### src/rtl/gpio_wb_banked.sv
// Banked Wishbone GPIO controller: per-bank pad synchroniser and debounce,
// atomic output ops, and edge interrupts.
module gpio_bank #(
   parameter int DEBOUNCE_CYCLES = 16,
   parameter int SYNC_STAGES     = 2
) (
   input  logic        clk,
   input  logic        rst,
   input  logic        tick,
   input  logic [31:0] pad_i,
   input  logic        we,
   input  logic [3:0]  off,
   input  logic [31:0] wdat,
   input  logic [31:0] wmask,
   output logic [31:0] rdata,
   output logic [31:0] gpio_o,
   output logic [31:0] gpio_oe,
   output logic        irq
);
   logic [SYNC_STAGES-1:0][31:0] sync_q, sync_d;
   logic [31:0] samp_q, samp_d, db_q, db_d;
   logic [31:0] dout_q, dout_d, dir_q, dir_d, en_q, en_d, stat_q, stat_d, pol_q, pol_d;
   logic        irq_q, irq_d;
   logic [31:0] sync_out, stable, rise, fall, edge_hit, w1c;

   assign sync_out = sync_q[SYNC_STAGES-1];
   assign stable   = ~(sync_out ^ samp_q);

   always_comb begin
      sync_d = {sync_q[SYNC_STAGES-2:0], pad_i};
      samp_d = samp_q;
      db_d   = db_q;
      if (DEBOUNCE_CYCLES == 0) begin
         db_d = sync_out;
      end else if (tick) begin
         samp_d = sync_out;
         // a bit only moves when two consecutive ticks agree
         db_d   = (db_q & ~stable) | (samp_q & stable);
      end
      rise     = db_d & ~db_q;
      fall     = ~db_d & db_q;
      edge_hit = (rise & pol_q) | (fall & ~pol_q);

      dout_d = dout_q;
      dir_d  = dir_q;
      en_d   = en_q;
      pol_d  = pol_q;
      w1c    = '0;
      if (we) begin
         case (off)
            4'd1: dout_d = (dout_q & ~wmask) | wdat;
            4'd2: dir_d  = (dir_q & ~wmask) | wdat;
            4'd3: dout_d = dout_q | wdat;
            4'd4: dout_d = dout_q & ~wdat;
            4'd5: dout_d = dout_q ^ wdat;
            4'd6: en_d   = (en_q & ~wmask) | wdat;
            4'd7: w1c    = wdat;
            4'd8: pol_d  = (pol_q & ~wmask) | wdat;
            default: ;
         endcase
      end
      // a new edge overrides a simultaneous clear
      stat_d = (stat_q & ~w1c) | (edge_hit & en_q);
      irq_d  = |(stat_q & en_q);

      case (off)
         4'd0:    rdata = db_q;
         4'd1:    rdata = dout_q;
         4'd2:    rdata = dir_q;
         4'd6:    rdata = en_q;
         4'd7:    rdata = stat_q;
         4'd8:    rdata = pol_q;
         default: rdata = '0;
      endcase
   end

   always_ff @(posedge clk) begin
      if (rst) begin
         sync_q <= '0;
         samp_q <= '0;
         db_q   <= '0;
         dout_q <= '0;
         dir_q  <= '0;
         en_q   <= '0;
         stat_q <= '0;
         pol_q  <= '1;
         irq_q  <= 1'b0;
      end else begin
         sync_q <= sync_d;
         samp_q <= samp_d;
         db_q   <= db_d;
         dout_q <= dout_d;
         dir_q  <= dir_d;
         en_q   <= en_d;
         stat_q <= stat_d;
         pol_q  <= pol_d;
         irq_q  <= irq_d;
      end
   end

   assign gpio_o  = dout_q;
   assign gpio_oe = dir_q;
   assign irq     = irq_q;
endmodule

module gpio_wb_banked #(
   parameter int NUM_BANKS       = 2,
   parameter int DEBOUNCE_CYCLES = 16,
   parameter int SYNC_STAGES     = 2,
   parameter int ADDR_WIDTH      = 32
) (
   input  logic                    wb_clk_i,
   input  logic                    wb_rst_i,
   input  logic [ADDR_WIDTH-1:0]   wb_adr_i,
   input  logic [31:0]             wb_dat_i,
   output logic [31:0]             wb_dat_o,
   input  logic                    wb_we_i,
   input  logic [3:0]              wb_sel_i,
   input  logic                    wb_stb_i,
   input  logic                    wb_cyc_i,
   output logic                    wb_ack_o,
   output logic                    wb_err_o,
   output logic                    wb_stall_o,
   input  logic [NUM_BANKS*32-1:0] gpio_i,
   output logic [NUM_BANKS*32-1:0] gpio_o,
   output logic [NUM_BANKS*32-1:0] gpio_oe,
   output logic [NUM_BANKS-1:0]    irq_bank_o,
   output logic                    intr
);
   logic [2:0]  bank;
   logic [3:0]  off;
   logic        req, bad, tick;
   logic        ack_q, ack_d, err_q, err_d;
   logic [31:0] dat_q, dat_d, wmask, wdat_m, rd_sel;
   logic [NUM_BANKS-1:0]       we_bank;
   logic [NUM_BANKS-1:0][31:0] rdata;
   logic        unused_adr;

   assign bank       = wb_adr_i[8:6];
   assign off        = wb_adr_i[5:2];
   assign unused_adr = ^{wb_adr_i[ADDR_WIDTH-1:9], wb_adr_i[1:0]};
   assign req        = wb_cyc_i & wb_stb_i & ~ack_q & ~err_q;
   assign bad        = ({1'b0, bank} >= 4'(NUM_BANKS)) || (off > 4'd8);
   assign wmask      = {{8{wb_sel_i[3]}}, {8{wb_sel_i[2]}}, {8{wb_sel_i[1]}}, {8{wb_sel_i[0]}}};
   assign wdat_m     = wb_dat_i & wmask;

   if (DEBOUNCE_CYCLES > 0) begin : g_tick
      localparam int CW = (DEBOUNCE_CYCLES > 1) ? $clog2(DEBOUNCE_CYCLES) : 1;
      logic [CW-1:0] cnt_q, cnt_d;
      always_comb begin
         tick  = (cnt_q == CW'(DEBOUNCE_CYCLES - 1));
         cnt_d = tick ? '0 : cnt_q + 1'b1;
      end
      always_ff @(posedge wb_clk_i) begin
         if (wb_rst_i) cnt_q <= '0;
         else          cnt_q <= cnt_d;
      end
   end else begin : g_notick
      assign tick = 1'b1;
   end

   for (genvar b = 0; b < NUM_BANKS; b++) begin : g_bank
      assign we_bank[b] = req & wb_we_i & ~bad & (bank == 3'(b));
      gpio_bank #(.DEBOUNCE_CYCLES(DEBOUNCE_CYCLES), .SYNC_STAGES(SYNC_STAGES)) u_bank (
         .clk    (wb_clk_i),
         .rst    (wb_rst_i),
         .tick   (tick),
         .pad_i  (gpio_i[b*32 +: 32]),
         .we     (we_bank[b]),
         .off    (off),
         .wdat   (wdat_m),
         .wmask  (wmask),
         .rdata  (rdata[b]),
         .gpio_o (gpio_o[b*32 +: 32]),
         .gpio_oe(gpio_oe[b*32 +: 32]),
         .irq    (irq_bank_o[b])
      );
   end

   always_comb begin
      rd_sel = '0;
      for (int b = 0; b < NUM_BANKS; b++)
         if (bank == 3'(b)) rd_sel = rdata[b];
      ack_d = 1'b0;
      err_d = 1'b0;
      dat_d = '0;
      if (req) begin
         ack_d = ~bad;
         err_d = bad;
         if (!bad && !wb_we_i) dat_d = rd_sel;
      end
   end

   always_ff @(posedge wb_clk_i) begin
      if (wb_rst_i) begin
         ack_q <= 1'b0;
         err_q <= 1'b0;
         dat_q <= '0;
      end else begin
         ack_q <= ack_d;
         err_q <= err_d;
         dat_q <= dat_d;
      end
   end

   assign wb_ack_o   = ack_q;
   assign wb_err_o   = err_q;
   assign wb_dat_o   = dat_q;
   assign wb_stall_o = 1'b0;
   assign intr       = |irq_bank_o;
endmodule

### config.mk
export PLATFORM = asap7
export DESIGN_NAME = gpio_wb_banked
export DESIGN_NICKNAME = d
export VERILOG_FILES = /design/src/rtl/gpio_wb_banked.sv
export SDC_FILE = /design/constraint.sdc
export NUM_CORES = 1
export LEC_CHECK = 0
export ABC_AREA = 1
export BUFFER_PORTS_ARGS = -buffer_cell BUFx2_ASAP7_75t_R
export CORE_MARGIN = 1
export CORE_UTILIZATION = 40
export CORNER = BC
export CTS_BUF_LIST = BUFx8_ASAP7_75t_R
export DETAILED_ROUTE_END_ITERATION = 7
export SKIP_CTS_REPAIR_TIMING = 1
export SYNTH_ARGS = -nofsm -noshare
export SYNTH_HDL_FRONTEND = slang
export SYNTH_HIERARCHICAL = 1
export SYNTH_MINIMUM_KEEP_SIZE = 0
export SYNTH_SLANG_ARGS = --single-unit
### constraint.sdc
# times in ps, capacitances in fF
create_clock -name wb_clk_i -period 280 [get_ports wb_clk_i]
set_clock_uncertainty 5 [all_clocks]
set_input_delay 28 -clock wb_clk_i [delete_from_list [all_inputs] [get_ports wb_clk_i]]
set_output_delay 28 -clock wb_clk_i [all_outputs]
set_load 1 [all_outputs]
==> out/metrics.csv, run 1 <==
metric,value,unit
initial_core_util,40.4,%
rsz0062_at_grt,false,
critPathBufInv,2,
dr_wl_m4,1.16,mm
p_switching,0.00171,W
pre_cts_slack,7.33,ps
whs,5.17,ps
overflow,0,
power_density,11800,mW/mm^2
tritoncts.num_buffers,76,
critPathRequiredTime,335,ps
leakage,360,nW
clock_sinks,616,
antenna_cells,0,
drcViolationCount,0,
wl_per_cell,2.66,um
max-vdd-ir-drop,4.43,mV
async_flop_share,0,%
finalInstanceArea,579,sq um
viasPerCell,7.40,
path_class,register to register,
synth_cell_type_count,32,
synth-main-ff-cell,DFFHQNx1,
die-area,0.00142,sq mm
clkSlewWorstSetupHoldPaths,12,ps
period_needed,269,ps
swShare,25.1,%
drive_gt1_share,26.2,%
setup_ws,10.6,ps
synth.area.top_cells,"DFFHQNx1 (35%), AOI21x1 (11%), NAND2x1 (10%)",
fmax,3710,MHz
num_vias,37700,
startpoint,wb_err_o$_SDFF_PP0_,
slew_viol_final,0,
synth_top_area_share,35.3,%
hp-start,wb_dat_i[12],
ys_seq_elements,616,
first_global_vias,32400,
power_frac_seq,49.3,%
synth.avg_cell_area,0.124,sq um
crit_path_cell_trace,"NAND2x2, NOR2x2, NAND2x1, NOR3x1, INVx1, NOR2x2, BUFx6f, AO21x1, AOI21x1",
ios,303,
placed_area,536,sq um
root_buffer,BUFx8,
syn2layout_area_growth,13.6,%
grt_pass1_wl,19.4,mm
finalNetCount,4843,
port_buffers,276,
synth.cells.most_frequent,"DFFHQNx1 (616), NAND2x1 (581), NOR2x1 (565)",
yosysSeqAreaShare,35.3,%
pwr-share-clk,41.4,%
fp-row-count,131,
m3_length,6.77,mm
crit_slowest_cell,DFFHQNx1,
cts_max_level,3,
crit_path_max_incr_delay,43,ps
cp_max_fo,32,
worst_setup_path_end_kind,register,
cp-start-kind,register,
grt_max_degree,52,
critical_path_arrival,324,ps
finalSetupTns,0,ps
status,completed,
gp_congestion,0.580,
synth_warnings,34,
wirelength,13.5,mm
r2r_start,wb_err_o$_SDFF_PP0_,
setup_viol,0,
hpwl,9.85,mm
pwr-share-comb,9.3,%
worst_pin_slew,248,ps
hold_viol_final,0,
syn_nets,4244,
cts.path.max_buffers,3,
synth_most_common_cell,DFFHQNx1,
synth_top_area_cell,DFFHQNx1,
fp.dieH,37.7,um
crit_family,simple AND/OR/NAND/NOR gates,
crit_top_cell,NOR2x2,
cts_tree,done,
hold_class,input pin to register,
cap_violations,0,
netlist_instances,4107,
ant_nets,0,
synth.cell_area,509,sq um
drt-pass1-iter-count,5,
m2_length,5.29,mm
drt-initial-drc-count,495,
clkLatencyLatePin,76,ps
slew_headroom,22.4,%
die_w,37.7,um
coreArea,0.00126,sq mm
intPower,0.00512,W
grtUsageTotal,11.1,%
fin_crit_sh,96.2,%
## metal layers
metal  vias to the layer above  part of all wire (%)  GRT usage [%]
M1                       14500                     -              -
M2                       21200                    39           25.7
M3                        1747                    50           22.9
M4                         277                   8.5           3.01
M5                           2                   2.4           2.11
M6                           0                     0              0
M7                           -                     0              0
## worst reg2reg max path, stage by stage, from the launching register on
cell	delay, ps
DFFHQNx1	43
NAND2x2	15
NOR2x2	14
NAND2x1	23
NOR3x1	24
INVx1	30
NOR2x2	19
BUFx6f	22
AO21x1	50
AOI21x1	9
## cell usage in the layout (no fill, tap or decap), types with 142 or more instances in the layout
cell and count:
NAND2x1 581, AND2x2 286, OAI22x1 160, OAI21x1 142
BUFx2 608, NOR2x1 564, AO21x1 336, INVx1 466
DFFHQNx1 616, AOI21x1 461
## registers in the layout, summed over array words and instances, names as in the netlist
signal                  cells
g_bank.u_bank/db_q         64
g_bank.u_bank/en_q         64
g_bank.u_bank/gpio_o       64
g_bank.u_bank/gpio_oe      64
g_bank.u_bank/irq           2
g_bank.u_bank/pol_q        64
g_bank.u_bank/samp_q       64
g_bank.u_bank/stat_q       64
g_bank.u_bank/sync_d       64
g_bank.u_bank/sync_out     64
g_tick.cnt_q                4
wb_ack_o                    1
wb_dat_o                   32
wb_err_o                    1
## layout make-up
cell class | count | area (sq um)
clock buffers | 93 | 16.3
clock inverters | 42 | 2.22
fillers | 6800 | 682
inverters | 456 | 20.4
multi-input cells | 2810 | 290
flip-flops and latches | 616 | 180
well taps | 328 | 9.56
tie cells | 1 | 0.0437
repair buffers | 745 | 60.0
## power groups by stage
| stage | Sequential [W] | Combinational, W | Clock (W) |
|---|---|---|---|
| 4_1_cts | 0.00337 | 0.000533 | 0.00285 |
| 3_3_place_gp | 0.00347 | 0.000531 | 0 |
| 2_1_floorplan | 0.00347 | 0.000385 | 0 |
| 5_1_grt | 0.00337 | 0.000661 | 0.00297 |
| 3_5_place_dp | 0.00347 | 0.000532 | 0 |
| 6_report | 0.00337 | 0.000635 | 0.00283 |
## worst paths after layout
kind / end / slack (ps) / cells after the start
setup / recovery: g_bank[0].u_bank/en_q[7]$_SDFFE_PP0P_ / 11 / 9
hold / removal: g_bank[0].u_bank/pol_q[12]$_SDFFE_PP1P_ / 5 / 5
setup reg to reg: g_bank[0].u_bank/en_q[7]$_SDFFE_PP0P_ / 11 / 9
hold reg to reg: g_bank[1].u_bank/sync_out[10]$_SDFF_PP0_ / 24 / 1
## cell families after synthesis
logic type / share of synthesized area, %
buf+inv: 7.67
compound gates: 27.9
other cells: 0.00859
simple gates: 29.1
flops: 35.3
## through the flow
step / cells / utilization, % / power, W
3_3_place_gp: 4622 / 42.5 / 0.00400
4_1_cts: 4757 / 44.0 / 0.00676
6_report: 5091 / 45.9 / 0.00684
3_5_place_dp: 4622 / 42.5 / 0.00400
5_1_grt: 5091 / 45.9 / 0.00700
2_1_floorplan: 4107 / - / 0.00385
Note: power is estimated with default switching activity, not from simulation.
==> run 2: changes to the inputs <==
--- a/config.mk
+++ b/config.mk
@@ -6,12 +6,13 @@
 export NUM_CORES = 1
 export LEC_CHECK = 0
 export ABC_AREA = 1
-export BUFFER_PORTS_ARGS = -buffer_cell BUFx2_ASAP7_75t_R
+export BUFFER_PORTS_ARGS = -buffer_cell BUFx4_ASAP7_75t_R
 export CORE_MARGIN = 1
-export CORE_UTILIZATION = 40
+export CORE_UTILIZATION = 62
 export CORNER = BC
 export CTS_BUF_LIST = BUFx8_ASAP7_75t_R
 export DETAILED_ROUTE_END_ITERATION = 7
+export PLACE_DENSITY = 0.84
 export SKIP_CTS_REPAIR_TIMING = 1
 export SYNTH_ARGS = -nofsm -noshare
 export SYNTH_HDL_FRONTEND = slang
==> run 2 against run 1 <==
Net effect:
- core utilization up 25 points
- hold slack got worse by 2.0 ps
- total power fell by 2.1%
- sequential cell count is the same
- die area shrank 34%
- combinational power down 3%
- register-to-register slack about the same
- sequential power hardly changed
- maximum frequency is 0.32% higher
- sequential share of layout area is 0.14 points higher
- via count decreased by 0.90%
- critical endpoint is now g_bank[0].u_bank/gpio_oe[27]$_SDFFE_PP0P_
==> out/metrics.csv, run 2 (synthesis results as in run 1) <==
metric,value,unit,change
status,completed,,unchanged
hpwl,8.61,mm,was 9.85 mm
clkLatencyLatePin,70,ps,was 76 ps
die-area,940,sq um,was 0.00142 sq mm
coreArea,811,sq um,was 0.00126 sq mm
wirelength,12.0,mm,was 13.5 mm
m3_length,6.15,mm,was 6.77 mm
grt_pass1_wl,17.6,mm,was 19.4 mm
drive_gt1_share,24.4,%,was 26.2%
ant_nets,0,,unchanged
drcViolationCount,0,,unchanged
wl_per_cell,2.44,um,was 2.66 um
leakage,365,nW,was 360 nW
maxUsedRoutingLayer,M5,,
worst_setup_path_end_kind,register,,unchanged
hold_viol_final,0,,unchanged
gp_congestion,0.585,,was 0.580
final_cell_mix,"DFFHQNx1 (616), NAND2x1 (581), NOR2x1 (564)",,"was DFFHQNx1 (616), BUFx2 (608), NAND2x1 (581)"
hp-start,wb_dat_i[8],,was wb_dat_i[12]
clkSlewWorstSetupHoldPaths,12,ps,about the same
cts_tree,done,,unchanged
antenna_cells,0,,unchanged
fp.dieH,30.7,um,was 37.7 um
grt_max_degree,60,,was 52
drt-initial-drc-count,640,,was 495
tritoncts.num_buffers,73,,was 76
setup_ws,11.5,ps,was 10.6 ps
pre_cts_slack,16.1,ps,was 7.33 ps
fin_crit_sh,95.9,%,was 96.2%
setup_viol,0,,unchanged
finalSetupTns,0,ps,unchanged
fp-row-count,105,,was 131
initial_core_util,62.8,%,was 40.4%
viasPerCell,7.61,,was 7.40
dr_wl_m4,1.65,mm,was 1.16 mm
r2r_start,wb_ack_o$_SDFF_PP0_,,was wb_err_o$_SDFF_PP0_
clock_sinks,616,,unchanged
first_global_vias,32900,,"was 32,400"
power_density,11600,mW/mm^2,"was 11,800 mW/mm^2"
cts_max_level,3,,unchanged
overflow,0,,unchanged
drt-pass1-iter-count,4,,was 5
syn2layout_area_growth,13.1,%,was 13.6%
finalNetCount,4735,,"was 4,843"
die_w,30.7,um,was 37.7 um
ios,303,,unchanged
cp_max_fo,32,,unchanged
period_needed,269,ps,about the same
path_class,register to register,,unchanged
slew_headroom,47.2,%,was 22.4%
num_vias,37400,,"was 37,700"
cp-start-kind,register,,unchanged
startpoint,wb_ack_o$_SDFF_PP0_,,was wb_err_o$_SDFF_PP0_
cap_violations,0,,unchanged
hold_class,input pin to register,,unchanged
critical_path_arrival,318,ps,was 324 ps
max-vdd-ir-drop,4.57,mV,was 4.43 mV
root_buffer,BUFx8,,unchanged
slew_viol_final,0,,unchanged
critPathRequiredTime,329,ps,was 335 ps
cts.path.max_buffers,3,,unchanged
port_buffers,276,,unchanged
grtUsageTotal,14.9,%,was 11.1%
final_common_cell,DFFHQNx1,,unchanged
worst_pin_slew,169,ps,was 248 ps
fmax,3720,MHz,was 3710 MHz
rsz0062_at_grt,false,,unchanged
m2_length,3.82,mm,was 5.29 mm
## run 2: cell count changes in the layout (fill, tap and decap cells not counted)
| cell | change |
|---|---|
| BUFx12 | +1 |
| INVx4 | -2 |
| BUFx3 | -13 |
| BUFx4 | +275 |
| BUFx2 | -367 |
| INVx3 | -5 |
| INVx1 | -1 |
| BUFx8 | -3 |
## run 2: per-stage QoR
stage	util, %	power (W)	cell area (sq um)	hold slack [ps]	instances
2_1_floorplan	-	0.00385	509	25.2	4107
3_3_place_gp	66.7	0.00400	541	28.0	4545
3_5_place_dp	66.7	0.00401	541	28.0	4545
4_1_cts	68.8	0.00662	558	-36.5	4670
5_1_grt	71.0	0.00682	576	0.126	4911
6_report	71.0	0.00669	576	3.21	4911
## run 2: layout make-up
type | count | area (sq um)
clock buffer | 91 | 15.9
clock inverter | 34 | 1.63
fill | 4335 | 235
inverter | 456 | 20.4
multi-input combinational | 2810 | 290
sequential | 616 | 180
tap | 263 | 7.67
tie | 1 | 0.0437
timing repair buffer | 640 | 60.2
## run 2: path summary, 6_finish.rpt
check                                         endpoint  slack, ps  cells after the start
max reg2reg  g_bank[0].u_bank/gpio_oe[27]$_SDFFE_PP0P_         11                      9
min             g_bank[1].u_bank/pol_q[8]$_SDFFE_PP1P_          3                      4
max          g_bank[0].u_bank/gpio_oe[27]$_SDFFE_PP0P_         11                      9
min reg2reg    g_bank[0].u_bank/sync_out[0]$_SDFF_PP0_         25                      1
## run 2: layer usage
metal	track usage, %	vias up
M5	2.81	0
M3	32.1	2558
M4	3.73	329
M7	0	-
M1	-	14300
M6	0	0
M2	33.4	20200
## run 2: where the power goes
part           internal, W  switching (W)
combinational     0.000233       0.000384
sequential         0.00335      0.0000196
clock              0.00149        0.00122
## run 2: critical path: stages (launching register included)
cell and delay, ps:
DFFHQNx1 44, NAND2x2 12, NOR2x2 16, NAND2x1 18, NOR3x1 17, INVx1 30
NOR2x2 17, BUFx3 32, AO21x1 31, AOI21x1 9
==> run 3: changes to the inputs <==
==> constraint.sdc (replaced) <==
# times in ps, capacitances in fF
create_clock -name wb_clk_i -period 280 [get_ports wb_clk_i]
set_clock_uncertainty 5 [all_clocks]
set_input_delay 42 -clock wb_clk_i [delete_from_list [all_inputs] [get_ports wb_clk_i]]
set_output_delay 42 -clock wb_clk_i [all_outputs]
set_load 1 [all_outputs]
==> run 3 against run 2 <==
Net effect:
- maximum frequency is 1.0% lower
- clock power is 5% higher
- first-iteration DRC count is 14% higher
- die area stayed put
- wire length is 1.0% lower
- sequential power hardly changed
- core utilization is 0.63 points lower
- total power is 1.7% higher
- cell area is 0.89% lower
- hold slack better by 3.7 ps
- setup slack worse by 2.7 ps
- cell count is 1.8% lower
- critical path type unchanged
==> out/metrics.csv, run 3 (synthesis results as in run 1) <==
metric,value,unit,change
status,completed,,unchanged
coreArea,811,sq um,unchanged
fmax,3690,MHz,was 3720 MHz
cts.path.max_buffers,3,,unchanged
drive_gt1_share,23.1,%,was 24.4%
cp-start-kind,register,,unchanged
clkLatencyLatePin,71,ps,was 70 ps
die-area,940,sq um,unchanged
final_common_cell,DFFHQNx1,,unchanged
fp.dieH,30.7,um,unchanged
fin_util,70.4,%,was 71.0%
period_needed,271,ps,was 269 ps
hold_class,input pin to register,,unchanged
crit_path_cell_trace,"NAND2x2, NOR2x2, NAND2x1, NOR3x1, INVx1, NOR2x2, BUFx6f, AO21x1, AOI21x1",,"was NAND2x2, NOR2x2, NAND2x1, NOR3x1, INVx1, NOR2x2, BUFx3, AO21x1, AOI21x1"
worst_setup_path_end_kind,register,,unchanged
crit_top_cell,NOR2x2,,unchanged
drt-initial-drc-count,728,,was 640
die_w,30.7,um,unchanged
max-vdd-ir-drop,4.68,mV,was 4.57 mV
cts_max_level,3,,unchanged
critical_path_arrival,322,ps,was 318 ps
initial_core_util,62.8,%,unchanged
ios,303,,unchanged
fillers,4346,,"was 4,335"
cts_tree,done,,unchanged
grtUsageTotal,14.9,%,about the same
critPathRequiredTime,331,ps,was 329 ps
hold_viol_final,0,,unchanged
placed_cells,4562,,"was 4,545"
final_cell_mix,"DFFHQNx1 (616), NAND2x1 (581), NOR2x1 (564)",,unchanged
startpoint,wb_err_o$_SDFF_PP0_,,was wb_ack_o$_SDFF_PP0_
root_buffer,BUFx8,,unchanged
path_class,register to register,,unchanged
slew_headroom,47.1,%,was 47.2%
wirelength,11.9,mm,was 12.0 mm
antenna_cells,0,,unchanged
placed_area,542,sq um,was 541 sq um
rsz0062_at_grt,false,,unchanged
clock_sinks,616,,unchanged
crit_path_max_incr_delay,44,ps,about the same
overflow,0,,unchanged
tritoncts.num_buffers,73,,unchanged
leakage,363,nW,was 365 nW
instances_no_fill,4823,,"was 4,911"
viasPerCell,7.62,,was 7.61
drcViolationCount,0,,unchanged
setup_viol,0,,unchanged
crit_slowest_cell,DFFHQNx1,,unchanged
slew_viol_final,0,,unchanged
first_global_vias,33000,,"was 32,900"
cap_violations,0,,unchanged
ant_nets,0,,unchanged
fp-row-count,105,,unchanged
hp-start,gpio_i[0],,was wb_dat_i[8]
power_density,11900,mW/mm^2,"was 11,600 mW/mm^2"
gp_congestion,0.585,,about the same
fin_crit_sh,96.9,%,was 95.9%
grt_pass1_wl,17.7,mm,was 17.6 mm
finalSetupTns,0,ps,unchanged
finalInstanceArea,571,sq um,was 576 sq um
drt-pass1-iter-count,4,,unchanged
r2r_start,wb_err_o$_SDFF_PP0_,,was wb_ack_o$_SDFF_PP0_
hpwl,8.71,mm,was 8.61 mm
clkSlewWorstSetupHoldPaths,12,ps,about the same
wl_per_cell,2.46,um,was 2.44 um
num_vias,36800,,"was 37,400"
cp_max_fo,21,,was 32
port_buffers,276,,unchanged
grt_max_degree,43,,was 60
syn2layout_area_growth,12.1,%,was 13.1%
finalNetCount,4641,,"was 4,735"
worst_pin_slew,169,ps,about the same
run 3: critical path: cells and delay by family (launching register included):
family	cells	cell delay, ps
flops	1	44
compound gates	2	33
simple gates	5	102
buf+inv	2	56
run 3: path summary, 6_finish.rpt:
| kind | cells past startpoint | end | slack [ps] |
|---|---|---|---|
| worst max-delay path | 9 | g_bank[1].u_bank/gpio_oe[24]$_SDFFE_PP0P_ | 9 |
| worst min-delay path | 4 | g_bank[0].u_bank/sync_d[32]$_SDFF_PP0_ | 7 |
| worst max register to register | 9 | g_bank[1].u_bank/gpio_oe[24]$_SDFFE_PP0P_ | 9 |
| worst min register to register | 1 | g_bank[1].u_bank/sync_out[8]$_SDFF_PP0_ | 25 |
run 3: where the power goes:
group	internal (W)	switching [W]	total, W
registers	0.00335	0.0000196	0.00337
clock network	0.00160	0.00125	0.00285
logic	0.000211	0.000377	0.000588
run 3: per-stage QoR:
stage | hold slack (ps) | total power, W | worst slack [ps]
2_1_floorplan | 27.8 | 0.00385 | 17.9
3_3_place_gp | 28.0 | 0.00401 | 9.97
4_1_cts | -23.4 | 0.00676 | 14.9
5_1_grt | 0.380 | 0.00694 | 4.08
3_5_place_dp | 28.1 | 0.00401 | 10.1
6_report | 6.93 | 0.00681 | 8.76
run 3: area by class of cell:
type,count,area [sq um],area share (%)
clock buffers,98,17.1,3.00
clock inverters,33,1.74,0.304
inverters,456,20.4,3.57
multi-input cells,2810,290,50.9
flip-flops and latches,616,180,31.5
well taps,263,7.67,1.34
tie cells,1,0.0437,0.00766
repair buffers,546,53.8,9.42
run 3: metal layers:
layer  share of wire [%]  track usage, %  vias to the layer above  wire, um
M7                     0               0                        -         0
M6                     0               0                        0         0
M5                   2.7            2.96                        0       320
M4                    14            4.09                      310      1640
M3                    51            32.0                     2454      6050
M2                    32            33.3                    19900      3840
M1                     -               -                    14100         -
